File: src/rtl/p4_meta_join_pkg.sv
// Shared types for the P4 metadata join stage.
// Other files pull these in with import p4_meta_join_pkg::*.
package p4_meta_join_pkg;

    localparam int USER_META_DATA_WIDTH = 12;
    localparam int STAT_W               = 32;

    typedef logic [USER_META_DATA_WIDTH-1:0] meta_t;

    // WAIT_META: no metadata at the FIFO head yet, so the input is stalled.
    // PASS:      forward the current packet with its metadata on tuser.
    // DROP:      sink the current packet.
    typedef enum logic [1:0] {
        WAIT_META = 2'd0,
        PASS      = 2'd1,
        DROP      = 2'd2
    } state_e;

endpackage

File: src/rtl/p4_meta_fifo.sv
// Synchronous metadata FIFO for p4_meta_join.
// A push while full is accepted only if a pop happens in the same cycle.
// Otherwise the push is lost and the sticky overflow flag is raised.
// A new entry reaches the head one cycle after its push; there is no bypass.
// head_next shows the entry behind the head. The join FSM reads it so that
// it can choose the next packet's path on the same edge that pops the head.
module p4_meta_fifo #(
    parameter int WIDTH = 12,
    parameter int DEPTH = 8
) (
    input  logic                       clk,
    input  logic                       rst,
    input  logic                       push,
    input  logic [WIDTH-1:0]           push_data,
    input  logic                       pop,
    output logic [WIDTH-1:0]           head,
    output logic [WIDTH-1:0]           head_next,
    output logic                       empty,
    output logic                       full,
    output logic [$clog2(DEPTH):0]     count,
    output logic                       overflow
);

    localparam int AW = $clog2(DEPTH);
    localparam int CW = AW + 1;

    logic [WIDTH-1:0] mem [DEPTH];
    logic [AW-1:0]    rd_ptr;
    logic [AW-1:0]    wr_ptr;
    logic [CW-1:0]    cnt;
    logic             pop_ok;
    logic             push_ok;

    assign empty     = (cnt == '0);
    assign full      = (cnt == CW'(DEPTH));
    assign count     = cnt;
    assign pop_ok    = pop && !empty;
    assign push_ok   = push && (!full || pop_ok);
    assign head      = mem[rd_ptr];
    assign head_next = mem[rd_ptr + AW'(1)];

    // Pointer, occupancy and sticky overflow bookkeeping.
    always_ff @(posedge clk) begin
        if (rst) begin
            rd_ptr   <= '0;
            wr_ptr   <= '0;
            cnt      <= '0;
            overflow <= 1'b0;
        end else begin
            if (push_ok) begin
                wr_ptr <= wr_ptr + AW'(1);
            end
            if (pop_ok) begin
                rd_ptr <= rd_ptr + AW'(1);
            end
            if (push_ok && !pop_ok) begin
                cnt <= cnt + CW'(1);
            end else if (pop_ok && !push_ok) begin
                cnt <= cnt - CW'(1);
            end
            if (push && !push_ok) begin
                overflow <= 1'b1;
            end
        end
    end

    // Storage array. Contents are valid only where cnt says they are, so it needs no reset.
    always_ff @(posedge clk) begin
        if (push_ok) begin
            mem[wr_ptr] <= push_data;
        end
    end

endmodule

File: src/rtl/p4_meta_join.sv
// p4_meta_join: joins per-packet metadata pulses with the packets of the
// engine's AXI-Stream output. Kept packets leave on m_axis with the metadata
// on tuser. Packets whose metadata drop bit is set are discarded.
// Optional feature: define P4_META_JOIN_STATS_EN to build live
// pkt_count/drop_count registers. Without it both outputs are tied to zero.
// Handshake: a beat transfers on any edge where valid && ready are both high.
// A valid source keeps its payload stable until that transfer, and ready may
// depend on valid. s_axis_tready reaches m_axis_tready combinationally
// (through out_rdy) so that the stage keeps full throughput.
// state_dbg exposes the join FSM state.
module p4_meta_join #(
    parameter int TDATA_NUM_BYTES      = 4,
    parameter int TID_WIDTH            = 11,
    parameter int USER_META_DATA_WIDTH = p4_meta_join_pkg::USER_META_DATA_WIDTH,
    parameter int META_FIFO_DEPTH      = 8,
    parameter int DROP_BIT             = 0
) (
    input  logic                                s_axis_aclk,
    input  logic                                s_axis_areset,
    input  logic [USER_META_DATA_WIDTH-1:0]     meta_in,
    input  logic                                meta_in_valid,
    input  logic [TDATA_NUM_BYTES*8-1:0]        s_axis_tdata,
    input  logic [TDATA_NUM_BYTES-1:0]          s_axis_tkeep,
    input  logic                                s_axis_tvalid,
    input  logic                                s_axis_tlast,
    input  logic [TID_WIDTH-1:0]                s_axis_tid,
    output logic                                s_axis_tready,
    output logic [TDATA_NUM_BYTES*8-1:0]        m_axis_tdata,
    output logic [TDATA_NUM_BYTES-1:0]          m_axis_tkeep,
    output logic [TID_WIDTH-1:0]                m_axis_tid,
    output logic                                m_axis_tlast,
    output logic                                m_axis_tvalid,
    output logic [USER_META_DATA_WIDTH-1:0]     m_axis_tuser,
    input  logic                                m_axis_tready,
    output logic                                meta_overflow,
    output logic [p4_meta_join_pkg::STAT_W-1:0] pkt_count,
    output logic [p4_meta_join_pkg::STAT_W-1:0] drop_count,
    output logic [1:0]                          state_dbg
);

    import p4_meta_join_pkg::*;

    localparam int CW = $clog2(META_FIFO_DEPTH) + 1;

    state_e                          state;
    logic [USER_META_DATA_WIDTH-1:0] fifo_head;
    logic [USER_META_DATA_WIDTH-1:0] fifo_head_next;
    logic                            fifo_empty;
    logic                            fifo_full;
    logic [CW-1:0]                   fifo_count;
    logic                            out_rdy;
    logic                            s_hs;
    logic                            pass_hs;
    logic                            pkt_done;
    logic                            next_meta_ready;

    assign out_rdy         = !m_axis_tvalid || m_axis_tready;
    assign s_hs            = s_axis_tvalid && s_axis_tready;
    assign pass_hs         = s_hs && (state == PASS);
    assign pkt_done        = s_hs && s_axis_tlast && (state != WAIT_META);
    // The entry behind the head is usable once the current packet pops the head.
    assign next_meta_ready = (fifo_count >= CW'(2));
    assign state_dbg       = state;

    p4_meta_fifo #(
        .WIDTH (USER_META_DATA_WIDTH),
        .DEPTH (META_FIFO_DEPTH)
    ) u_meta_fifo (
        .clk       (s_axis_aclk),
        .rst       (s_axis_areset),
        .push      (meta_in_valid),
        .push_data (meta_in),
        .pop       (pkt_done),
        .head      (fifo_head),
        .head_next (fifo_head_next),
        .empty     (fifo_empty),
        .full      (fifo_full),
        .count     (fifo_count),
        .overflow  (meta_overflow)
    );

    // Input ready: stall until metadata exists, pace to the output in PASS, and always accept in DROP.
    always_comb begin
        s_axis_tready = 1'b0;
        case (state)
            WAIT_META: s_axis_tready = 1'b0;
            PASS:      s_axis_tready = out_rdy;
            DROP:      s_axis_tready = 1'b1;
            default:   s_axis_tready = 1'b0;
        endcase
    end

    // Join FSM. On a tlast the next packet's path is taken from the entry behind the head, so there is no bubble.
    always_ff @(posedge s_axis_aclk) begin
        if (s_axis_areset) begin
            state <= WAIT_META;
        end else begin
            case (state)
                WAIT_META: begin
                    if (!fifo_empty) begin
                        state <= fifo_head[DROP_BIT] ? DROP : PASS;
                    end
                end
                PASS, DROP: begin
                    if (pkt_done) begin
                        if (next_meta_ready) begin
                            state <= fifo_head_next[DROP_BIT] ? DROP : PASS;
                        end else begin
                            state <= WAIT_META;
                        end
                    end
                end
                default: state <= WAIT_META;
            endcase
        end
    end

    // Output register. It loads on every PASS handshake and holds while downstream stalls.
    always_ff @(posedge s_axis_aclk) begin
        if (s_axis_areset) begin
            m_axis_tvalid <= 1'b0;
            m_axis_tdata  <= '0;
            m_axis_tkeep  <= '0;
            m_axis_tid    <= '0;
            m_axis_tlast  <= 1'b0;
            m_axis_tuser  <= '0;
        end else if (out_rdy) begin
            m_axis_tvalid <= pass_hs;
            if (pass_hs) begin
                m_axis_tdata <= s_axis_tdata;
                m_axis_tkeep <= s_axis_tkeep;
                m_axis_tid   <= s_axis_tid;
                m_axis_tlast <= s_axis_tlast;
                m_axis_tuser <= fifo_head;
            end
        end
    end

`ifdef P4_META_JOIN_STATS_EN
    // Packet statistics. The counters wrap naturally at 2^32.
    always_ff @(posedge s_axis_aclk) begin
        if (s_axis_areset) begin
            pkt_count  <= '0;
            drop_count <= '0;
        end else if (pkt_done) begin
            if (state == PASS) begin
                pkt_count <= pkt_count + STAT_W'(1);
            end else begin
                drop_count <= drop_count + STAT_W'(1);
            end
        end
    end
`else
    assign pkt_count  = '0;
    assign drop_count = '0;
`endif

endmodule
File: config.mk
export PLATFORM = ihp-sg13g2
export DESIGN_NAME = p4_meta_join
export DESIGN_NICKNAME = d
export VERILOG_FILES = /design/src/rtl/p4_meta_join_pkg.sv /design/src/rtl/p4_meta_fifo.sv /design/src/rtl/p4_meta_join.sv
export SDC_FILE = /design/constraint.sdc
export NUM_CORES = 1
export LEC_CHECK = 0
export ABC_CLOCK_PERIOD_IN_PS = 1400
export BUFFER_PORTS_ARGS = -buffer_cell sg13g2_buf_4
export CELL_PAD_IN_SITES_DETAIL_PLACEMENT = 1
export CELL_PAD_IN_SITES_GLOBAL_PLACEMENT = 2
export CORE_UTILIZATION = 37
export CTS_BUF_LIST = sg13g2_buf_8
export CTS_CLUSTER_DIAMETER = 60
export DETAILED_ROUTE_END_ITERATION = 10
export PLACE_DENSITY_LB_ADDON = 0.08
export SLEW_MARGIN = 20
export SYNTH_ARGS = -nofsm -noshare
export SYNTH_HDL_FRONTEND = slang
export SYNTH_HIERARCHICAL = 1
export SYNTH_SLANG_ARGS = --single-unit
File: constraint.sdc
create_clock -name s_axis_aclk -period 1.4 [get_ports s_axis_aclk]
set_input_delay 0.07 -clock s_axis_aclk [delete_from_list [all_inputs] [get_ports s_axis_aclk]]
set_output_delay 0.07 -clock s_axis_aclk [all_outputs]
set_load 0.01 [all_outputs]
# ---- Yosys cells after proc, flatten, opt, wreduce, memory -nomap -nowiden
# Memory sizes are Yosys's and may differ from the RTL's. A register that Yosys moved wholly into a read port is not among the register bits.
# Cells that the tools add are included.
# Widths: inputs -> output; s select.
dict set report totals {
  output_inout_bits 129
  ram_bits 96
  reg_bits 74
  in_bits 65
  n_memories 1
  elab_cells 58
}
# name words width read_ports rd_ports_with_merged_regs write_ports line
set memory_table {}
lappend memory_table {u_meta_fifo.mem 8 12 2 1 1 p4_meta_fifo.sv:27} ;# logic [WIDTH-1:0] mem [DEPTH];
dict set report classes {
  n_eq_ne 5
  mux 13
  add_sub_neg 4
  reduce_logical 23
  n_lt_le_gt_ge 1
}
# operator count
set op_table {}
lappend op_table {{$mux 2} 5}
lappend op_table {{$logic_and 1x1->1} 9}
lappend op_table {{$mux 4} 2}
lappend op_table {{$add 3x1->3 const B} 2}
lappend op_table {{$mux 3} 2}
lappend op_table {{$logic_not 1->1} 5}
lappend op_table {{$add 4x1->4 const B} 1}
lappend op_table {{$eq 4x4->1 const B} 1}
lappend op_table {{$ge 4x2->1 const B} 1}
lappend op_table {{$logic_not 4->1} 1}
lappend op_table {{$pmux 2 s2} 1}
lappend op_table {{$reduce_and 2->1} 2}
lappend op_table {{$reduce_bool 2->1} 2}
lappend op_table {{$sub 4x1->4 const B} 1}
lappend op_table {{$eq 2x1->1 const B} 1}
lappend op_table {{$eq 2x2->1 const B} 1}
lappend op_table {{$logic_not 2->1} 1}
lappend op_table {{$logic_or 1x1->1} 2}
lappend op_table {{$mux 1} 2}
lappend op_table {{$ne 2x1->1 const B} 1}
lappend op_table {{$ne 2x2->1 const B} 1}
lappend op_table {{$pmux 1 s2} 1}
lappend op_table {{$reduce_or 2->1} 1}

# ---- Longest topological paths before layout
# Gate-level depths: netlist of the first run.
dict set report logic_depth {
  word_depth 13
  depth_mapped 11
  mapped_depth_nobuf 7
}

# ---- Modules after synthesis
# The synthesis of the first run kept the hierarchy.
# module instances area_per_inst_um2 seq_area_each_um2 cells_each
set by_module_without_submodules {}
lappend by_module_without_submodules {p4_meta_fifo 1 10810.1 5388.8 412}
lappend by_module_without_submodules {p4_meta_join 1 6236.0 3086.3 359}

# ---- Least setup slack after synthesis of the first run
# Ideal clock, no wire load.
dict set report synth_timing {
  kind {register to register}
  start {register state[1], in the netlist state_dbg[1]}
  end {memory u_meta_fifo.mem[3][10]}
  setup_ns 0.122
  setup_slack_ns -0.191
  stages_incl_launch_ff 11
  arrival_ns 1.469
  path_buffers 3
  period_less_slack_ns 1.591
  required_ns 1.278
  path_cell_list {dfrbpq_1 nand2b_1 o21ai_1 nor2b_1 buf_2 nand2b_1 o21ai_1 buf_4 nor3_2 buf_8 mux2_1}
}
dict set report synth_via {
  elab_chain_cells 10
  elab_cells_between_ends 12
  classes_between {eq/ne (2); mux (3); reduce/logical (7)}
}
# item line
set synth_lines {}
lappend synth_lines {{start, declared} p4_meta_join.sv:45} ;# state_e state;
lappend synth_lines {{start signal, assigned} p4_meta_join.sv:101} ;# state <= fifo_head[DROP_BIT] ? DROP : PASS;
lappend synth_lines {{start signal, assigned} p4_meta_join.sv:107} ;# state <= fifo_head_next[DROP_BIT] ? DROP : PASS;
lappend synth_lines {{$eq 2x2->1 / $eq 2x1->1 (equally long branches)} p4_meta_join.sv:85} ;# case (state)
lappend synth_lines {{$pmux 1 s2 (*)} p4_meta_join.sv:85}
lappend synth_lines {{via s_axis_tready} p4_meta_join.sv:27} ;# output logic s_axis_tready,
lappend synth_lines {{$logic_and 1x1->1 (*)} p4_meta_join.sv:58} ;# assign s_hs = s_axis_tvalid && s_axis_tready;
lappend synth_lines {{$logic_and 1x1->1 (*) (2 in a row)} p4_meta_join.sv:60} ;# assign pkt_done = s_hs && s_axis_tlast && (state != WAIT_META);
lappend synth_lines {{via pkt_done} p4_meta_join.sv:54} ;# logic pkt_done;
lappend synth_lines {{$logic_and 1x1->1 (*)} p4_meta_fifo.sv:37} ;# assign pop_ok = pop && !empty;
lappend synth_lines {{$logic_or 1x1->1 (*)} p4_meta_fifo.sv:38} ;# assign push_ok = push && (!full || pop_ok);
lappend synth_lines {{$logic_and 1x1->1 (*)} p4_meta_fifo.sv:38}
lappend synth_lines {{$mux 1 (*)} p4_meta_fifo.sv:69} ;# if (push_ok) begin
lappend synth_lines {{$mux 1 (implied by the code) (*)} p4_meta_fifo.sv:70} ;# mem[wr_ptr] <= push_data;
lappend synth_lines {{end, declared} p4_meta_fifo.sv:27}
# Mark *: on every way through the listed nets, which the timed path passes. The rest lies on a longest branch.

# ---- Final worst setup path of the first run
dict set report layout_timing {
  start {register state[1], in the netlist state_dbg[1]}
  end {memory u_meta_fifo.mem[7][8]}
}
dict set report layout_via {
  elab_chain_cells 10
  elab_cells_between_ends 12
  classes_between {eq/ne (2); mux (3); reduce/logical (7)}
}
# item line
set layout_lines {}
lappend layout_lines {{$eq 2x2->1 / $eq 2x1->1 (equally long branches)} p4_meta_join.sv:85}
lappend layout_lines {{$pmux 1 s2} p4_meta_join.sv:85}
lappend layout_lines {{$logic_and 1x1->1} p4_meta_join.sv:58}
lappend layout_lines {{$logic_and 1x1->1} p4_meta_join.sv:60}
lappend layout_lines {{$logic_and 1x1->1 (*)} p4_meta_join.sv:60}
lappend layout_lines {{via pkt_done} p4_meta_join.sv:54}
lappend layout_lines {{$logic_and 1x1->1 (*)} p4_meta_fifo.sv:37}
lappend layout_lines {{$logic_or 1x1->1 (*)} p4_meta_fifo.sv:38}
lappend layout_lines {{$logic_and 1x1->1 (*)} p4_meta_fifo.sv:38}
lappend layout_lines {{$mux 1 (*)} p4_meta_fifo.sv:69}
lappend layout_lines {{$mux 1 (implied by the code) (*)} p4_meta_fifo.sv:70}
# Marks and branches as above.

==> results of run 1 <==
-- final timing paths --
kind,from,endpoint,slack [ns],cells past startpoint
setup reg to reg,state_dbg[1],u_meta_fifo/mem[7][8],-0.13,11
hold / removal,meta_in[8],u_meta_fifo/mem[0][8],-0.007,2
hold reg to reg,m_axis_tuser[2],m_axis_tuser[2],0.31,2
setup / recovery,state_dbg[1],u_meta_fifo/mem[7][8],-0.13,11
-- routing by layer --
metal	routed length [um]	vias up	track usage (%)	part of all wire, %
Metal1	-	3251	-	-
Metal5	0	-	0	0
Metal4	113	0	0.05185	0.33
Metal3	16030	29	12.84	47
Metal2	18200	2840	18.78	53
-- stage by stage --
| step | instances | util, % | hold WS (ns) | setup TNS [ns] |
|---|---|---|---|---|
| after floorplan | 962 | - | 0.1692 | -10.97 |
| after global placement | 1045 | 44.87 | 0.2346 | -2.963 |
| after detailed placement | 1047 | 44.91 | 0.2389 | -8.169 |
| after CTS | 1195 | 50.83 | -0.03944 | -2.551 |
| after global routing | 1186 | 50.89 | -0.04043 | -11.39 |
| final | 1186 | 50.89 | -0.007071 | -5.160 |
-- what timing repair did --
action,CTS,global route
setup endpoints to repair,101,114
gates resized for setup,18,14
pin swaps,8,7
setup buffers,26,3
hold buffers,60,1
endpoints found under the hold margin,144,9
-- flip-flops by register name (all words and copies together), names as in the netlist, named ones only --
| signal | count |
|---|---|
| m_axis_tlast | 1 |
| m_axis_tdata | 32 |
| m_axis_tvalid | 1 |
| u_meta_fifo/overflow | 1 |
| m_axis_tid | 11 |
| u_meta_fifo/count | 4 |
| m_axis_tuser | 12 |
| u_meta_fifo/mem | 96 |
| u_meta_fifo/rd_ptr | 3 |
| state_dbg | 2 |
| u_meta_fifo/wr_ptr | 3 |
| m_axis_tkeep | 4 |
-- final cells by class --
cell class | count | area (sq um) | area share, %
Sequential cell | 173 | 8479 | 39.36
Multi-Input combinational cell | 409 | 5908 | 27.43
Timing Repair Buffer | 296 | 4157 | 19.30
Tie cell | 237 | 1720 | 7.986
Clock buffer | 49 | 1156 | 5.366
Clock inverter | 13 | 70.76 | 0.3285
Inverter | 9 | 48.99 | 0.2274
-- cells in the final DEF (no fill, tap or decap), drive strengths merged, types with 3 or more instances in the layout --
cell type    count
buf            284
tiehi          173
dfrbpq         173
nand2          126
mux2           109
a21oi           70
tielo           64
dlygate4sd3     61
mux4            25
inv             22
o21ai           14
nor2            13
xor2             6
nand2b           6
nor2b            6
nor3             6
or3              4
or4              4
a22oi            3
xnor2            3
nor4             3
-- report_power, final --
group | internal, mW | switching [mW]
Combinational | 1.49 | 1.16
Sequential | 7.78 | 0.303
Clock | 2.59 | 1.50
Total | 11.9 | 2.96
-- worst reg2reg max path, stage delays in order (launching register included) --
cell and delay [ns]:
dfrbpq_2 0.18, buf_2 0.08, nand2b_1 0.09, o21ai_1 0.08, nor2b_2 0.15, nand2b_2 0.11, o21ai_1 0.09, buf_8 0.11
buf_8 0.07, nor3_2 0.15, buf_8 0.14, mux2_1 0.16
==> metrics.md, run 1 <==
| Metric | Value |
|---|---|
| CP arrival | 1.72 ns |
| DIE AREA | 58950 sq um |
| All-Layer GR Usage | 7.778% |
| CP top delay family | simple AND/OR/NAND/NOR gates |
| Max-fanout violation count | 1 |
| Crit end category | register |
| Unrepaired setup endpoints after global routing | yes |
| Via count | 6120 |
| DIE HEIGHT | 242.8 um |
| Critical Path, Cell by Cell | buf_2, nand2b_1, o21ai_1, nor2b_2, nand2b_2, o21ai_1, buf_8, buf_8, nor3_2, buf_8, mux2_1 |
| Max-cap violation count | 0 |
| Final wirelength | 34.34 mm |
| Post-route cell area | 21540 sq um |
| Crit path top cell by count | buf_8 |
| Crit start category | register |
| Syn avg cell area | 21.94 sq um |
| Largest net degree at the start of global routing | 17 |
| Area added between synthesis and finish | 34.82% |
| Dpl ws | -0.1496 ns |
| Vias per std cell | 5.160 |
| Initial core utilization | 37.74% |
| Clk_skew | 0.007675 ns |
| Worst path bufs/invs | 4 |
| Share of cells above drive strength 1 | 29.85% |
| Setup-failing EPs final | 92 |
| DP HPWL | 26.22 mm |
| Dpl cell area | 19010 sq um |
| Worst skew pair latency | 0.31 ns |
| Reg clk slew, reported paths | 0.03 ns |
| Cell Area, Synth | 15980 sq um |
| Crit Path Class | reg2reg |
| Initial antenna violation count | 0 |
| Die width | 242.8 um |
| Syn Inst Count | 728 |
| Crit-path max FO | 7 |
| Vias in the first global route | 7054 |
| Fmax | 653.2 MHz |
| TritonRoute pass-1 iters | 4 |
| Io pins | 194 |
| CP peak stage delay | 0.18 ns |
| Leakage | 1375 nW |
| Worst slew pin tran | 0.3319 ns |
| Critical-path top delay cell | dfrbpq_2 |
| Final Max Tran Viols | 0 |
| Period utilization | 109.4% |
| Clk buf depth | 3 |
| Tap Cells | 0 |
| Core area | 42330 sq um |
| Tot Pwr | 14.81 mW |
| Post-DR wirelength/cell | 28.96 um |
| Hold Slack | -0.007071 ns |
| Number of fill cells | 2618 |
| Routed Antenna Nets | 0 |
| Num Clock Sinks | 173 |
| Final WS setup | -0.1309 ns |
| First-pass GRT wire length | 51.98 mm |
| Peak supply drop | 13.41 mV |
| CTS Buf Count | 49 |
| Synth warnings | 4 |
| Final hold vios | 6 |
| Total Nets Final | 1240 |
| H-tree levels | 5 |
| CTS root buffer | buf_8 |
| Total grt overflow | 0 |
| Antenna diodes | 0 |
| Failing checks | negative hold slack, max-fanout violations, negative setup slack |
| Clock period minus worst slack | 1.531 ns |
| Cell Rows | 54 |
| HP Class | in2reg |
| CTS tree | built |
| Worst EP required | 1.59 ns |
| Initial DRC Count | 212 |
| Status | complete, but fails checks |
| DRC violations left | 0 |
| Max-Slew Margin vs Limit | 86.76% |
| GPL Wtd Cong | 0.4702 |
| PortBufs | 129 |
| Power Density | 687.8 nW/um^2 |
Note: power is estimated with default switching activity, not from simulation.
==> inputs of run 2 (changes only) <==
--- a/config.mk
+++ b/config.mk
@@ -5,11 +5,11 @@
 export SDC_FILE = /design/constraint.sdc
 export NUM_CORES = 1
 export LEC_CHECK = 0
-export ABC_CLOCK_PERIOD_IN_PS = 1400
+export ABC_CLOCK_PERIOD_IN_PS = 1900
 export BUFFER_PORTS_ARGS = -buffer_cell sg13g2_buf_4
 export CELL_PAD_IN_SITES_DETAIL_PLACEMENT = 1
 export CELL_PAD_IN_SITES_GLOBAL_PLACEMENT = 2
-export CORE_UTILIZATION = 37
+export CORE_UTILIZATION = 44
 export CTS_BUF_LIST = sg13g2_buf_8
 export CTS_CLUSTER_DIAMETER = 60
 export DETAILED_ROUTE_END_ITERATION = 10
==> constraint.sdc (replaced) <==
create_clock -name s_axis_aclk -period 1.9 [get_ports s_axis_aclk]
set_input_delay 0.095 -clock s_axis_aclk [delete_from_list [all_inputs] [get_ports s_axis_aclk]]
set_output_delay 0.095 -clock s_axis_aclk [all_outputs]
set_load 0.01 [all_outputs]
==> run 2 against run 1 <==
  * The run ends with max-fanout violations unresolved
  * Global-route usage rose by 0.76 points
  * Via count fell by 3.6%
  * Utilization rose by 7.0 points
  * First-iteration DRC count fell by 16%
  * Count of clock-buffer cells in the layout did not move
  * Total power fell by 28%
  * Clock skew rose by 0.0084 ns
  * Setup slack improved by 0.28 ns
  * Fmax fell by 13%
  * Critical path type unchanged
==> metrics.md, run 2 (same netlist as run 1, synthesis figures left out) <==
| Metric | Value |
|---|---|
| Status | complete, but fails checks (unchanged) |
| Failing checks | max-fanout violations (was negative hold slack, max-fanout violations, negative setup slack) |
| First-pass GRT wire length | 49.90 mm (was 51.98 mm) |
| Worst Hold Path EP | m_axis_tvalid (was u_meta_fifo/mem[0][8]) |
| Share of cells above drive strength 1 | 28.23% (was 29.85%) |
| Total grt overflow | 0 (unchanged) |
| DP HPWL | 24.85 mm (was 26.22 mm) |
| CP arrival | 1.94 ns (was 1.72 ns) |
| Io pins | 194 (unchanged) |
| Tap Cells | 0 (unchanged) |
| Sum Neg Setup Slack | 0 ns (was -5.160 ns) |
| Initial DRC Count | 179 (was 212) |
| Routed Antenna Nets | 0 (unchanged) |
| Area added between synthesis and finish | 30.11% (was 34.82%) |
| CTS Buf Count | 49 (unchanged) |
| CP peak stage delay | 0.26 ns (was 0.18 ns) |
| Antenna diodes | 0 (unchanged) |
| Reg-to-reg slack, setup | 0.15 ns (was -0.13 ns) |
| Total Nets Final | 1198 (was 1240) |
| Crit path top cell by count | nor2b_1 (was buf_8) |
| Post-DR wirelength/cell | 28.40 um (was 28.96 um) |
| Post-route cell area | 20790 sq um (was 21540 sq um) |
| Vias per std cell | 5.158 (was 5.160) |
| Vias in the first global route | 6788 (was 7054) |
| Worst path bufs/invs | 1 (was 4) |
| Placed cells | 1017 (was 1047) |
| CP top delay family | simple AND/OR/NAND/NOR gates (unchanged) |
| DIE HEIGHT | 225.6 um (was 242.8 um) |
| Max reg flops | 96 (unchanged) |
| Reg2reg end | u_meta_fifo/mem[0][7] (was u_meta_fifo/mem[7][8]) |
| Worst skew pair latency | 0.31 ns (about the same) |
| Fmax | 570.3 MHz (was 653.2 MHz) |
| Top reg by flops | u_meta_fifo/mem (unchanged) |
| Crit-path max FO | 8 (was 7) |
| GPL Wtd Cong | 0.5426 (was 0.4702) |
| Leakage | 1004 nW (was 1375 nW) |
| TritonRoute pass-1 iters | 4 (unchanged) |
| DIE AREA | 50870 sq um (was 58950 sq um) |
| Regs by FF count | u_meta_fifo/mem: 96 flops, m_axis_tdata: 32 flops, m_axis_tuser: 12 flops (unchanged) |
| Worst hold start | m_axis_tready (was meta_in[8]) |
| Max-Slew Margin vs Limit | 86.72% (was 86.76%) |
| All-Layer GR Usage | 8.541% (was 7.778%) |
| Power Density | 514.0 nW/um^2 (was 687.8 nW/um^2) |
| Hold path cells | 3 (was 2) |
| Max-fanout violation count | 1 (unchanged) |
| Reg clk slew, reported paths | 0.03 ns (about the same) |
| Crit end category | register (unchanged) |
| Dpl cell area | 18520 sq um (was 19010 sq um) |
| Setup-failing EPs final | 0 (was 92) |
| Crit start category | register (unchanged) |
| Critical Path, Cell by Cell | nor2b_1, o21ai_1, nor2b_1, nand2b_1, nor2_2, or4_1, buf_1, mux2_1 (was buf_2, nand2b_1, o21ai_1, nor2b_2, nand2b_2, o21ai_1, buf_8, buf_8, nor3_2, buf_8, mux2_1) |
| Worst EP required | 2.09 ns (was 1.59 ns) |
| H-tree levels | 5 (unchanged) |
| Die width | 225.6 um (was 242.8 um) |
| Clk buf depth | 3 (unchanged) |
| HP Class | in2reg (unchanged) |
| Worst slew pin tran | 0.3329 ns (was 0.3319 ns) |
| Core area | 35930 sq um (was 42330 sq um) |
| Crit Path Class | reg2reg (unchanged) |
| CTS root buffer | buf_8 (unchanged) |
| Most frequent cells in the layout | 173 x dfrbpq_1, 173 x tiehi, 132 x buf_4 (was 173 x tiehi, 171 x dfrbpq_1, 134 x buf_4) |
| Num Clock Sinks | 173 (unchanged) |
| Cell Rows | 50 (was 54) |
| Peak supply drop | 13.68 mV (was 13.41 mV) |
| Final non-filler cell total | 1144 (was 1186) |
| Worst r2r src | m_axis_tvalid (was state_dbg[1]) |
| PortBufs | 129 (unchanged) |
| Final wirelength | 32.49 mm (was 34.34 mm) |
| Initial antenna violation count | 0 (unchanged) |
| Final hold vios | 0 (was 6) |
| Clk_skew | 0.01607 ns (was 0.007675 ns) |
| Initial core utilization | 44.47% (was 37.74%) |
| Clock period minus worst slack | 1.753 ns (was 1.531 ns) |
| Via count | 5901 (was 6120) |
| FF-to-FF path depth | 8 (was 11) |
| Period utilization | 92.29% (was 109.4%) |
| CTS tree | built (unchanged) |
| Largest net degree at the start of global routing | 17 (unchanged) |
| Critical-path top delay cell | buf_1 (was dfrbpq_2) |
| Hold Slack | 0.05908 ns (was -0.007071 ns) |
| Unrepaired setup endpoints after global routing | no (was yes) |
| Max-cap violation count | 0 (unchanged) |
| Tot Pwr | 10.68 mW (was 14.81 mW) |
| DRC violations left | 0 (unchanged) |
| Final Max Tran Viols | 0 (unchanged) |
==> run 2: worst max-delay path by stage <==
stage | start | end | slack [ns] | cells after the start
global route | state_dbg[1] | u_meta_fifo/mem[0][2] | 0.01 | 8
finish | m_axis_tvalid | u_meta_fifo/mem[0][7] | 0.15 | 8
detailed placement | state_dbg[1] | u_meta_fifo/mem[7][4] | 0.12 | 8
global placement | m_axis_tvalid | u_meta_fifo/mem[1][5] | 0.16 | 8
CTS | m_axis_tvalid | u_meta_fifo/mem[1][9] | 0.09 | 8
floorplan | state_dbg[1] | u_meta_fifo/mem[3][10] | 0.31 | 10
==> run 2: area by class of cell <==
class	instances	area [sq um]
Fill cell	2159	15140
Sequential cell	173	8475
Multi-Input combinational cell	409	5890
Timing Repair Buffer	254	3426
Tie cell	237	1720
Clock buffer	49	1156
Clock inverter	13	70.76
Inverter	9	48.99
==> run 2: power by group <==
| group | internal, mW | switching [mW] | total (mW) |
|---|---|---|---|
| logic | 0.919 | 0.785 | 1.70 |
| registers | 5.73 | 0.237 | 5.97 |
| clock network | 1.91 | 1.11 | 3.01 |
| total | 8.56 | 2.13 | 10.7 |
==> run 2: metrics by stage <==
stage,util [%],worst slack [ns]
after floorplan,-,0.3089
final,57.86,0.1466
after global routing,57.86,0.009816
after detailed placement,51.54,0.1161
after CTS,57.55,0.09119
after global placement,51.54,0.1560
==> run 2: what timing repair did <==
| action | in CTS | in global routing |
|---|---|---|
| setup buffers | 0 | 4 |
| hold endpoints to repair | 64 | 24 |
| endpoints found under the setup margin | 0 | 36 |
| resized for setup | 0 | 1 |
| hold buffers | 57 | 4 |
==> run 2: metal layers <==
metal / global-route usage (%) / wire length [um] / vias to the layer above
Metal4: 0 / 174 / 0
Metal2: 20.44 / 16840 / 2718
Metal5: 0 / 0 / -
Metal1: - / - / 3153
Metal3: 14.32 / 15480 / 30
==> run 2: tightest hold or removal path, delay by kind of cell <==
kind | cells | cell delay, ns
AND/OR/NAND/NOR | 1 | 0.09
AO/OA/AOI/OAI | 1 | 0.07
buffers and inverters | 1 | 0.07
